$ cat config.mk
export PLATFORM = ihp-sg13g2
export DESIGN_NAME = sram_uart_host
export DESIGN_NICKNAME = d
export VERILOG_FILES = /design/src/rtl/sram_uart_pkg.sv /design/src/rtl/sram_uart_host_timer.sv /design/src/rtl/sram_uart_host.sv
export SDC_FILE = /design/constraint.sdc
export NUM_CORES = 1
export LEC_CHECK = 0
export ABC_AREA = 1
export BUFFER_PORTS_ARGS = -buffer_cell sg13g2_buf_2
export CAP_MARGIN = 20
export CORE_AREA = 20 20 162 165
export CTS_CLUSTER_SIZE = 8
export DETAILED_ROUTE_END_ITERATION = 8
export DIE_AREA = 0 0 182 185
export PLACE_DENSITY = 0.81
export SLEW_MARGIN = 40
export SYNTH_ARGS = -nofsm -noshare
export SYNTH_HDL_FRONTEND = slang
export SYNTH_HIERARCHICAL = 1
export SYNTH_SLANG_ARGS = --single-unit
$ cat constraint.sdc
create_clock -name clk -period 2.34 [get_ports clk]
set_clock_uncertainty 0.2 [all_clocks]
set_input_delay 0.117 -clock clk [delete_from_list [all_inputs] [get_ports clk]]
set_output_delay 0.117 -clock clk [all_outputs]
set_load 0.01 [all_outputs]
$ cat src/rtl/sram_uart_pkg.sv
// Shared definitions for the SRAM-over-UART command protocol (host and controller side).
package sram_uart_pkg;

  localparam int unsigned CMD_WRITE_BIT = 7;
  localparam int unsigned CMD_ADDR_LSB  = 0;
  localparam int unsigned CMD_ADDR_W    = 5;
  localparam logic [7:0]  ACK_BYTE      = 8'hAC;

  typedef logic [2:0] host_state_t;

  localparam host_state_t ST_IDLE      = 3'd0;
  localparam host_state_t ST_SEND_CMD  = 3'd1;
  localparam host_state_t ST_SEND_DATA = 3'd2;
  localparam host_state_t ST_WAIT_RSP  = 3'd3;
  localparam host_state_t ST_RESP      = 3'd4;

  // Command byte: write flag in bit 7, word address in the low bits, rest zero.
  function automatic logic [7:0] build_cmd(input logic write,
                                           input logic [CMD_ADDR_W-1:0] addr);
    logic [7:0] cmd;
    cmd = '0;
    cmd[CMD_WRITE_BIT] = write;
    cmd[CMD_ADDR_LSB +: CMD_ADDR_W] = addr;
    return cmd;
  endfunction

endpackage

$ cat src/rtl/sram_uart_host_timer.sv
// Response-gap watchdog: reloads on clear, counts down while running, flags expiry at zero.
module sram_uart_host_timer #(
  parameter int unsigned TIMEOUT_CYCLES = 100000
) (
  input  logic clk,
  input  logic rst_n,
  input  logic i_load,
  input  logic i_run,
  output logic o_expired_c
);

  localparam int unsigned CW = (TIMEOUT_CYCLES > 1) ? $clog2(TIMEOUT_CYCLES) : 1;
  localparam logic [CW-1:0] LOAD_VAL = CW'(TIMEOUT_CYCLES - 1);

  logic [CW-1:0] r_cnt;

  // Down-counter; holds at zero so it never wraps before the limit.
  always_ff @(posedge clk or negedge rst_n) begin
    if (!rst_n) begin
      r_cnt <= LOAD_VAL;
    end else if (i_load) begin
      r_cnt <= LOAD_VAL;
    end else if (i_run && (r_cnt != '0)) begin
      r_cnt <= r_cnt - CW'(1);
    end
  end

  assign o_expired_c = i_run && (r_cnt == '0);

endmodule

$ cat src/rtl/sram_uart_host.sv
// Host initiator: serializes read/write requests over a UART byte link and collects the reply.
module sram_uart_host
  import sram_uart_pkg::*;
#(
  parameter int unsigned ADDR_W         = 5,
  parameter int unsigned DATA_W         = 32,
  parameter int unsigned TIMEOUT_CYCLES = 100000
) (
  input  logic              clk,
  input  logic              rst_n,
  input  logic              req_valid,
  output logic              req_ready,
  input  logic              req_write,
  input  logic [ADDR_W-1:0] req_addr,
  input  logic [DATA_W-1:0] req_wdata,
  output logic              rsp_valid,
  output logic [DATA_W-1:0] rsp_rdata,
  output logic              rsp_error,
  output logic              rsp_timeout,
  output logic              tx_enable,
  output logic              tx_valid,
  output logic [7:0]        tx_data,
  input  logic              tx_ready,
  output logic              rx_enable,
  output logic              rx_ready,
  input  logic              rx_valid,
  input  logic [7:0]        rx_data,
  input  logic              rx_error
);

  localparam int unsigned NBYTES = DATA_W / 8;
  localparam int unsigned CNT_W  = $clog2(NBYTES + 1);
  localparam logic [CNT_W-1:0] LAST_CNT = CNT_W'(NBYTES - 1);

  host_state_t       r_state, w_nxt_state;
  logic [CNT_W-1:0]  r_cnt, w_nxt_cnt;
  logic              r_write, w_nxt_write;
  logic [DATA_W-1:0] r_wsh, w_nxt_wsh;
  logic [DATA_W-1:0] r_rsh, w_nxt_rsh;
  logic              r_req_ready, w_nxt_req_ready;
  logic              r_rsp_valid, w_nxt_rsp_valid;
  logic [DATA_W-1:0] r_rsp_rdata, w_nxt_rsp_rdata;
  logic              r_rsp_error, w_nxt_rsp_error;
  logic              r_rsp_timeout, w_nxt_rsp_timeout;
  logic              r_tx_valid, w_nxt_tx_valid;
  logic [7:0]        r_tx_data, w_nxt_tx_data;
  logic              r_rx_ready, w_nxt_rx_ready;
  logic              r_en;

  logic              w_tx_fire;
  logic              w_rx_fire;
  logic              w_expired_c;
  logic [DATA_W-1:0] w_rsh_shift;

  assign w_tx_fire   = r_tx_valid && tx_ready;
  assign w_rx_fire   = r_rx_ready && rx_valid;
  assign w_rsh_shift = (r_rsh << 8) | DATA_W'(rx_data);

  // Gap timer restarts outside WAIT_RSP and on every accepted response byte.
  sram_uart_host_timer #(
    .TIMEOUT_CYCLES(TIMEOUT_CYCLES)
  ) u_timer (
    .clk        (clk),
    .rst_n      (rst_n),
    .i_load     ((r_state != ST_WAIT_RSP) || w_rx_fire),
    .i_run      (r_state == ST_WAIT_RSP),
    .o_expired_c(w_expired_c)
  );

  // Next-state and next-output logic; outputs are computed one cycle ahead and registered.
  always_comb begin
    w_nxt_state       = r_state;
    w_nxt_cnt         = r_cnt;
    w_nxt_write       = r_write;
    w_nxt_wsh         = r_wsh;
    w_nxt_rsh         = r_rsh;
    w_nxt_req_ready   = 1'b0;
    w_nxt_rsp_valid   = 1'b0;
    w_nxt_rsp_rdata   = '0;
    w_nxt_rsp_error   = 1'b0;
    w_nxt_rsp_timeout = 1'b0;
    w_nxt_tx_valid    = r_tx_valid;
    w_nxt_tx_data     = r_tx_data;
    w_nxt_rx_ready    = 1'b0;
    case (r_state)
      ST_IDLE: begin
        if (req_valid && r_req_ready) begin
          w_nxt_state    = ST_SEND_CMD;
          w_nxt_write    = req_write;
          w_nxt_wsh      = req_wdata;
          w_nxt_rsh      = '0;
          w_nxt_cnt      = '0;
          w_nxt_tx_valid = 1'b1;
          w_nxt_tx_data  = build_cmd(req_write, CMD_ADDR_W'(req_addr));
        end else begin
          w_nxt_req_ready = 1'b1;
        end
      end
      ST_SEND_CMD: begin
        if (w_tx_fire) begin
          if (r_write) begin
            w_nxt_state   = ST_SEND_DATA;
            w_nxt_tx_data = r_wsh[DATA_W-1 -: 8];
            w_nxt_wsh     = r_wsh << 8;
          end else begin
            w_nxt_state    = ST_WAIT_RSP;
            w_nxt_tx_valid = 1'b0;
            w_nxt_rx_ready = 1'b1;
          end
        end
      end
      ST_SEND_DATA: begin
        if (w_tx_fire) begin
          if (r_cnt == LAST_CNT) begin
            w_nxt_state    = ST_WAIT_RSP;
            w_nxt_tx_valid = 1'b0;
            w_nxt_rx_ready = 1'b1;
            w_nxt_cnt      = '0;
          end else begin
            w_nxt_cnt     = r_cnt + CNT_W'(1);
            w_nxt_tx_data = r_wsh[DATA_W-1 -: 8];
            w_nxt_wsh     = r_wsh << 8;
          end
        end
      end
      ST_WAIT_RSP: begin
        w_nxt_rx_ready = 1'b1;
        if (rx_error) begin
          w_nxt_state     = ST_RESP;
          w_nxt_rx_ready  = 1'b0;
          w_nxt_rsp_valid = 1'b1;
          w_nxt_rsp_error = 1'b1;
        end else if (w_rx_fire) begin
          if (r_write) begin
            w_nxt_state     = ST_RESP;
            w_nxt_rx_ready  = 1'b0;
            w_nxt_rsp_valid = 1'b1;
            w_nxt_rsp_error = (rx_data != ACK_BYTE);
          end else begin
            w_nxt_rsh = w_rsh_shift;
            w_nxt_cnt = r_cnt + CNT_W'(1);
            if (r_cnt == LAST_CNT) begin
              w_nxt_state     = ST_RESP;
              w_nxt_rx_ready  = 1'b0;
              w_nxt_rsp_valid = 1'b1;
              w_nxt_rsp_rdata = w_rsh_shift;
            end
          end
        end else if (w_expired_c) begin
          w_nxt_state       = ST_RESP;
          w_nxt_rx_ready    = 1'b0;
          w_nxt_rsp_valid   = 1'b1;
          w_nxt_rsp_timeout = 1'b1;
        end
      end
      ST_RESP: begin
        w_nxt_state     = ST_IDLE;
        w_nxt_req_ready = 1'b1;
      end
      default: begin
        w_nxt_state    = ST_IDLE;
        w_nxt_tx_valid = 1'b0;
      end
    endcase
  end

  // State and registered outputs; reset abandons any request in flight.
  always_ff @(posedge clk or negedge rst_n) begin
    if (!rst_n) begin
      r_state       <= ST_IDLE;
      r_cnt         <= '0;
      r_write       <= 1'b0;
      r_wsh         <= '0;
      r_rsh         <= '0;
      r_req_ready   <= 1'b0;
      r_rsp_valid   <= 1'b0;
      r_rsp_rdata   <= '0;
      r_rsp_error   <= 1'b0;
      r_rsp_timeout <= 1'b0;
      r_tx_valid    <= 1'b0;
      r_tx_data     <= '0;
      r_rx_ready    <= 1'b0;
      r_en          <= 1'b0;
    end else begin
      r_state       <= w_nxt_state;
      r_cnt         <= w_nxt_cnt;
      r_write       <= w_nxt_write;
      r_wsh         <= w_nxt_wsh;
      r_rsh         <= w_nxt_rsh;
      r_req_ready   <= w_nxt_req_ready;
      r_rsp_valid   <= w_nxt_rsp_valid;
      r_rsp_rdata   <= w_nxt_rsp_rdata;
      r_rsp_error   <= w_nxt_rsp_error;
      r_rsp_timeout <= w_nxt_rsp_timeout;
      r_tx_valid    <= w_nxt_tx_valid;
      r_tx_data     <= w_nxt_tx_data;
      r_rx_ready    <= w_nxt_rx_ready;
      r_en          <= 1'b1;
    end
  end

  assign req_ready   = r_req_ready;
  assign rsp_valid   = r_rsp_valid;
  assign rsp_rdata   = r_rsp_rdata;
  assign rsp_error   = r_rsp_error;
  assign rsp_timeout = r_rsp_timeout;
  assign tx_enable   = r_en;
  assign tx_valid    = r_tx_valid;
  assign tx_data     = r_tx_data;
  assign rx_enable   = r_en;
  assign rx_ready    = r_rx_ready;

endmodule

Yosys cells after proc, flatten, opt, wreduce, memory -nomap -nowiden --
Index checks and enable logic that the tools add are counted.
Storage, ports and cells: input bits 52, bits in registers 127, logic and storage cells 130, output and inout port bits 48
Operators by class: reductions and logical operators 20, muxes and demuxes 72, bitwise logic cells 2, add/sub/neg operators 2, equality and inequality tests 19
Operators by type and width (number):
- $mux W32 | 10
- $mux W24 | 4
- $pmux W32 S3 | 1
- $pmux W24 S2 | 1
- $mux W3 | 15
- $mux W8 | 5
- $mux W17 | 2
- $or A32 B8 Y32 | 1
- $mux W1 | 28
- $pmux W8 S3 | 1
- $reduce_and A6 Y1 | 4
- $ne A2 B2 Y1 const B | 10
- $logic_not A17 Y1 | 1
- $reduce_bool A17 Y1 | 1
- $sub A17 B1 Y17 const B | 1
- $pmux W3 S4 | 1
- $eq A3 B2 Y1 const B | 3
- $pmux W3 S3 | 1
- $ne A8 B8 Y1 const B | 1
- $reduce_bool A3 Y1 | 2
- $logic_and A1 B1 Y1 | 5
- $ne A5 B5 Y1 const B | 1
- $reduce_and A5 Y1 | 1
- $ne A4 B4 Y1 const B | 1
- other kinds (13) | 14

Logic depth before layout (Yosys ltp) --
Gate-level depths: netlist (run 1).
depth in word-level cells 6, gate-level depth with buffers 15, depth with buffers taken out 15

Cells and area by module --
Netlist (run 1), hierarchy kept.
Modules (own cells, without submodules):
- sram_uart_host | cells an instance 575, area an instance 9387.7 µm², instances 1, sequential area each 5388.8 µm²
- sram_uart_host_timer | cells an instance 125, area an instance 1819.8 µm², instances 1, sequential area each 832.8 µm²

Least setup slack after synthesis (run 1) --
OpenSTA, ideal clock, no wires.
kind register -> register, from register u_timer.r_cnt[0], to register r_state[0], path buffers 0, clock period less this slack 2.045 ns, required time 2.020 ns, setup time 0.120 ns, setup slack 0.295 ns, arrival 1.725 ns, cell stages (with the launch flop) 16, cell sequence dfrbpq_1 -> nand2_2 -> nor3_2 -> nand4_1 -> nor3_2 -> nand4_1 -> nor3_2 -> nand2_1 -> nor2b_1 -> nand2_1 -> nor2_1 -> nand2_1 -> nand3_1 -> nand2_2 -> nand2_1 -> nand2_1
On the way: longest elaborated chain between the ends 4
RTL lines:
- from (decl) | line sram_uart_host_timer.sv:15 | logic [CW-1:0] r_cnt;
- from (signal assigned) | line sram_uart_host_timer.sv:24 | r_cnt <= r_cnt - CW'(1);
- $logic_not A17 Y1 | line sram_uart_host_timer.sv:28 | assign o_expired_c = i_run && (r_cnt == '0);
- $logic_and A1 B1 Y1 | line sram_uart_host_timer.sv:28
- named net w_expired_c | line sram_uart_host.sv:52 | logic w_expired_c;
- $ne A4 B4 Y1 (no line)
- $reduce_and A6 Y1 (no line)
- to (signal assigned) | line sram_uart_host.sv:185 | r_state <= w_nxt_state;
- to (decl) | line sram_uart_host.sv:35 | host_state_t r_state, w_nxt_state;
The timed path passes the listed nets, and every way through them passes these cells. A chain may end at the register's enable or synchronous reset.

Worst setup path in the final report (run 1) --
from register u_timer.r_cnt[0], to register r_state[1]
Same word-level chain as after synthesis.

==> results.md, run 1 <==
- HP Class: reg2reg
- Pwr/cell area: slightly above 600 nW/um^2
- Num CTS Buffers: just under 50
- Rel. slew slack: 0.846
- Avg WL per Cell: about 25 um
- Clock sinks: between 100 and 150
- Setup violators final: 0
- Seq/Total Area, Yosys: 0.555
- Synth top cells by count: nand2_1 (132), dfrbpq_1 (127), nand3_1 (87)
- Final-report hold violation count: 0
- DRC Markers: 0
- Initial DRC Count: 340
- Overall power: ~9 mW
- Top cell type's share of synthesized area: 0.555
- Worst Path Arrival: between 2 and 2.5 ns
- Clock slew at reported path FFs: approximately 0.020 ns
- Detailed Route WL: ~24 mm
- Leading area contributor after synthesis: dfrbpq_1
- Die width: roughly 180 um
- Critical Path RT: roughly 2.4 ns
- Fin nets: a little under 1000
- Row count: 37
- Worst Hold Depth: 2
- Synth warnings: 4
- First-pass GRT wire length: between 30 and 40 mm
- Max-cap violation count: 0
- Sw frac: 0.286
- GRT overflow: 0
- Fin. max-slew vios: 0
- Max Fclk: ~450 MHz
- Syn-to-layout area delta: 29.6%
- DRT antenna net count: 0
- Count of input and output buffers: approximately 100
- Vias post-DR: about 5700
- Max-fanout violation count: 1
- Setup crit start: u_timer/r_cnt[0]
- P_int: around 6.4 mW
- WS Path Type: reg2reg
- Flops & latches, synth: roughly 130
- Top post-synthesis cells by area: dfrbpq_1 (56%), nand2_1 (8.5%), nand3_1 (7.0%)
- Die Area: between 30000 and 40000 sq um
- N_taps: 0
- Share of post-route cells with drive strength above 1: 0.231
- Detailed placer's ending HPWL: around 16 mm
- Comb pwr share: 0.261
- Crit-path max FO: 5
- Cell variety after synth: 26
- Syn Nets: about 750
- R2r startpoint: u_timer/r_cnt[0]
- Routed wl Metal3: a little over 9 mm
- Cell area after placement: approximately 12000 sq um
- Gpl congestion: ~0.54
- Outcome: finished, violations left
- Root Buffer: buf_8
- Design Area, Final: ~15000 sq um
- Vias in the first global route: roughly 5700
- Synth Flop Type: dfrbpq_1
- Lkg Pwr: 456 nW
- Post-Syn Area per Cell: roughly 16 sq um
- Worst IR Drop VDD: about 0.013 V
- Metal4 WL: ~1.4 mm
- Largest net degree at the start of global routing: 17
- Register share of total power: 0.422
- Synthesized area: 11200 sq um
- Metal2 WL: 13.1 mm
- Gr usage total: 0.0952
- Insertion delay to the later sink of the worst-skew pair: ~0.36 ns
- CTS tree: done
- Initial Util: 0.566
- Cells after Synth: 700
- Worst Reg-to-Reg Cells: 15
- Post-Route Utilization: 0.734
- CTS Buffer Depth: 3
- Period utilisation layout: 0.947
- Vias/cell: ~6
- Worst Max-Slew Pin Slew: just under 0.4 ns
- Boundary Pins: 100
- Fin crit period: 2.22 ns
- Worst setup EP type: flip-flop
- Core area: a little under 20000 sq um
- H-tree Lvls: 5
- Violated checks: fanout limit
- Type of origin of the critical path: flip-flop
- Hold Startpoint: r_rsh[20]
- Initial antenna violation count: 0
- P_sw: between 2 and 3 mW
- Die H: around 190 um
- Top-count cell post-synth: nand2_1
- Clock power frac: 0.317
- Diodes inserted: 0
- Pre-antenna DRT Iters: 5
==> kinds of logic after synthesis <==
kind of cell              Yosys count  share of synthesized area
AOI/OAI and AO/OA                  75                     0.0607
xor gates and xnor gates            7                    0.00907
buffers and inverters             132                     0.0941
DFF                               127                      0.555
other                               1                   0.000648
and+or+nand+nor                   358                      0.280
==> power groups by stage <==
| stage | Combinational [mW] | Sequential (mW) | Clock (mW) |
|---|---|---|---|
| after floorplan | 1.86 | 3.73 | 0 |
| after global routing | 2.57 | 3.79 | 2.94 |
| after detailed placement | 2.14 | 3.77 | 0 |
| final | 2.32 | 3.76 | 2.82 |
| after CTS | 2.23 | 3.75 | 2.84 |
| after global placement | 2.04 | 3.76 | 0 |
==> metrics by stage <==
| stage | hold slack, ns | setup slack, ns | std cells | setup TNS (ns) |
|---|---|---|---|---|
| global placement | 0.0753 | 0.279 | 833 | 0 |
| floorplan | -0.0243 | 0.295 | 700 | 0 |
| global route | 0.0940 | -0.00625 | 940 | -0.00867 |
| detailed placement | 0.0835 | 0.137 | 833 | 0 |
| finish | 0.0861 | 0.124 | 940 | 0 |
| CTS | 0.0728 | 0.129 | 935 | 0 |
==> cell usage in the layout, fill, tap and decap left out, drive strengths merged <==
cell and instances:
a21oi 8, and2 1, buf 233, dfrbpq 127
dlygate4sd3 52, inv 87, nand2 174, nand2b 4
nand3 87, nand4 15, nor2 16, nor2b 15
nor3 44, nor4 2, o21ai 67, tiehi 1
xnor2 4, xor2 3
==> worst max-delay path, stage by stage (launching register included) <==
cell	delay [ns]
dfrbpq_2	0.20
nand2_2	0.08
nor3_2	0.14
nand4_1	0.20
nor3_2	0.17
nand4_1	0.20
nor3_2	0.20
nand2_1	0.11
nor2b_2	0.08
nand2_2	0.07
nor2_2	0.05
nand2_1	0.07
nand3_1	0.10
nand2_2	0.10
nand2_1	0.07
nand2_1	0.05
==> final timing paths <==
kind                                  to  slack [ns]
max                           r_state[1]        0.12
min                        rsp_rdata[28]        0.09
max reg2reg                   r_state[1]        0.12
min reg2reg                rsp_rdata[28]        0.09
max in group asynchronous  rsp_rdata[20]        1.05
min in group asynchronous       r_cnt[2]        0.18
==> final cells by class <==
type                       count  area (sq um)
fill                         811          5270
clock buffer                  49          1500
sequential                   127          6230
inverter                      86           475
multi-input combinational    440          3940
timing repair buffer         236          2380
clock inverter                 1          5.44
tie                            1          7.26
==> registers in the layout, indices dropped and copies added, names as in the netlist, 3 cells and up <==
signal,count
r_wsh,32
r_cnt,3
rsp_rdata,32
tx_data,8
r_state,3
r_rsh,24
u_timer/r_cnt,17
==> timing repair <==
item / 4_1_cts / 5_1_grt
gates resized for setup: 0 / 7
endpoints found under the setup margin: 0 / 11
setup buffers: 0 / 5
hold buffers: 52 / 0
hold endpoints to repair: 80 / 0
==> layer usage <==
| metal | GRT usage | vias to the layer above | share of wire |
|---|---|---|---|
| Metal1 | - | 2847 | - |
| Metal2 | 0.266 | 2581 | 0.56 |
| Metal3 | 0.128 | 228 | 0.38 |
| Metal4 | 0.00570 | 4 | 0.059 |
| Metal5 | 0 | - | 0.0011 |
(Power assumes the default switching activity.)
==> inputs of run 2 (changes only) <==
--- a/config.mk
+++ b/config.mk
@@ -5,14 +5,13 @@
 export SDC_FILE = /design/constraint.sdc
 export NUM_CORES = 1
 export LEC_CHECK = 0
-export ABC_AREA = 1
 export BUFFER_PORTS_ARGS = -buffer_cell sg13g2_buf_2
 export CAP_MARGIN = 20
-export CORE_AREA = 20 20 162 165
+export CORE_AREA = 20 20 158 161
 export CTS_CLUSTER_SIZE = 8
 export DETAILED_ROUTE_END_ITERATION = 8
-export DIE_AREA = 0 0 182 185
-export PLACE_DENSITY = 0.81
+export DIE_AREA = 0 0 178 181
+export PLACE_DENSITY = 0.8
 export SLEW_MARGIN = 40
 export SYNTH_ARGS = -nofsm -noshare
 export SYNTH_HDL_FRONTEND = slang
==> run 2 against run 1 <==
  * The flow still finishes with violations (fanout limit)
  * Highest routed layer is now Metal4
  * Area after synthesis fell by 7.3%
  * Hold slack got worse by 0.049 ns
  * Final cell count fell by 14%
==> results.md, run 2 <==
- R2r startpoint: r_state[0]
- Initial DRC Count: around 250
- DR top layer: Metal4
- Count of input and output buffers: between 90 and 100
- Detailed placer's ending HPWL: 14.2 mm
- Synth warnings: 4
- Largest net degree at the start of global routing: 17
- Post-Syn Area per Cell: 18.0 sq um
- Num CTS Buffers: 49
- Synth top cells by count: dfrbpq_1 (127), a21oi_1 (73), nor2_1 (62)
- Type of origin of the critical path: flip-flop
- CTS Buffer Depth: 3
- Fin nets: between 800 and 900
- Cell variety after synth: 34
- Metal4 WL: roughly 860 um
- Seq/Total Area, Yosys: 0.599
- Worst Max-Slew Pin Slew: 0.401 ns
- Violated checks: fanout limit
- Max Fclk: approximately 470 MHz
- Routed wl Metal3: 8.43 mm
- Rel. slew slack: 0.840
- Initial Util: 0.554
- Setup violators final: 0
- Syn-to-layout area delta: 25.2%
- Worst Path Arrival: approximately 2.2 ns
- Metal2 WL: roughly 12 mm
- HP Class: in2reg
- DRT antenna net count: 0
- Worst setup EP type: flip-flop
- Vias post-DR: a little under 5000
- Insertion delay to the later sink of the worst-skew pair: approximately 0.43 ns
- Crit-path max FO: 7
- Clock slew at reported path FFs: approximately 0.040 ns
- Max-cap violation count: 0
- Gr usage total: 0.0887
- Cells after Synth: 576
- Synth Flop Type: dfrbpq_1
- Critical Path RT: 2.44 ns
- Vias in the first global route: around 5000
- Hold Startpoint: req_wdata[5]
- Vias/cell: between 6 and 7
- Top-count cell post-synth: dfrbpq_1
- Row count: 36
- Avg WL per Cell: 26.0 um
- Clock sinks: 127
- RSZ-0062 raised after global routing: no
- Period utilisation layout: 0.911
- Post-Route Utilization: 0.694
- R2R Setup Slk: between 0.2 and 0.25 ns
- Boundary Pins: 100
- Final-report hold violation count: 0
- First-pass GRT wire length: 33.1 mm
- Leading area contributor after synthesis: dfrbpq_1
- Share of post-route cells with drive strength above 1: 0.194
- Worst hold endpoint: r_wsh[5]
- DRC Markers: 0
- Core area: roughly 19000 sq um
- Worst IR Drop VDD: 0.0122 V
- Total negative slack: 0 ns
- WS Path Type: reg2reg
- Die Area: approximately 32000 sq um
- Worst Reg-to-Reg Cells: 11
- Lkg Pwr: around 460 nW
- Syn Nets: roughly 630
- Reg-to-Reg End: r_state[0]
- Fin. max-slew vios: 0
- Diodes inserted: 0
- Outcome: finished, violations left
- Top cell type's share of synthesized area: 0.599
- Commonest non-fill, non-tap cell in the layout: dfrbpq_1
- Die width: around 180 um
- Flops & latches, synth: ~130
- Max-fanout violation count: 1
- Initial antenna violation count: 0
- Pre-antenna DRT Iters: 5
- Gpl congestion: about 0.5
- Top post-synthesis cells by area: dfrbpq_1 (60%), a21oi_1 (6.4%), and2_1 (5.2%)
- Root Buffer: buf_4
- Die H: about 180 um
- GRT overflow: 0
- Commonest non-fill, non-tap cells in the layout: dfrbpq_1 (127), buf_2 (102), a21oi_1 (73)
- Worst Hold Depth: 4
- H-tree Lvls: 5
- CTS tree: done
- Post-CTS Resized: 0
- Synthesized area: a little over 10000 sq um
- Fin crit period: between 2 and 2.5 ns
- Pwr/cell area: ~570 nW/um^2
- N_taps: 0
- Detailed Route WL: between 20 and 25 mm
run 2: changes by cell type in the layout (fill, tap and decap cells not counted), sizes merged, moves of 6 or more:
| cell | delta |
|---|---|
| nor2b | -6 |
| nand2 | -164 |
| buf | -19 |
| and2 | +59 |
| inv | -42 |
| nand3 | -48 |
| nor2 | +46 |
| o21ai | -15 |
| mux2 | +11 |
| nand4 | -8 |
| or4 | +6 |
| nor3 | -38 |
| a21oi | +65 |
run 2: worst max-delay path, stage by stage, from the launching register on:
cell	delay, ns
dfrbpq_1	0.25
nor2b_1	0.16
nand2_1	0.11
inv_1	0.10
nand4_1	0.15
nor2_1	0.19
nand4_1	0.20
nor2_1	0.12
or3_1	0.14
a21oi_1	0.09
nor2_1	0.13
mux2_1	0.19
run 2: cells by family (layout without fill, tap and decap cells):
kind of cell,after synthesis,count (layout),synth area share
simple gates,222,222,0.192
compound gates,131,131,0.117
flops,127,127,0.599
buf+inv,83,312,0.0708
mux,11,11,0.0192
other cells,1,1,0.000699
xor+xnor,1,1,0.00140
run 2: metal layers:
metal	GRT usage	up-vias
Metal1	-	2489
Metal2	0.238	2289
Metal3	0.127	164
Metal4	0.00193	0
Metal5	0	-
run 2: timing repair:
action / in CTS / in global routing
setup buffers: 0 / 0
hold endpoints to repair: 84 / 1
hold buffers: 52 / 1
run 2: final cells by class:
type	count	area, sq um
sequential	127	6220
timing repair buffer	218	2250
fill	822	5740
clock inverter	1	5.44
multi-input combinational	365	3420
inverter	44	241
tie	1	7.26
clock buffer	49	856
run 2: stage by stage:
stage	std cells	power [mW]	setup WS (ns)	hold WS [ns]	instance area (sq um)
after floorplan	576	5.27	0.282	-0.0243	10400
after detailed placement	702	5.63	0.274	0.0585	11300
after global routing	805	7.76	0.0820	0.0142	13000
after global placement	702	5.53	0.363	0.0614	11300
final	805	7.38	0.209	0.0371	13000
after CTS	804	7.33	0.268	0.00451	13000
run 2: power by group:
group | total [mW] | switching, mW | internal, mW
combinational | 1.79 | 1.09 | 0.702
sequential | 3.96 | 0.235 | 3.72
clock | 1.64 | 0.622 | 1.01
run 2: worst max-delay path by stage:
stage	startpoint	to	cells past startpoint
CTS	r_state[0]	r_state[0]	11
detailed placement	r_state[0]	r_state[0]	11
global placement	r_state[0]	r_state[1]	11
global route	r_state[0]	r_state[0]	11
finish	r_state[0]	r_state[0]	11
floorplan	r_state[0]	r_state[1]	13
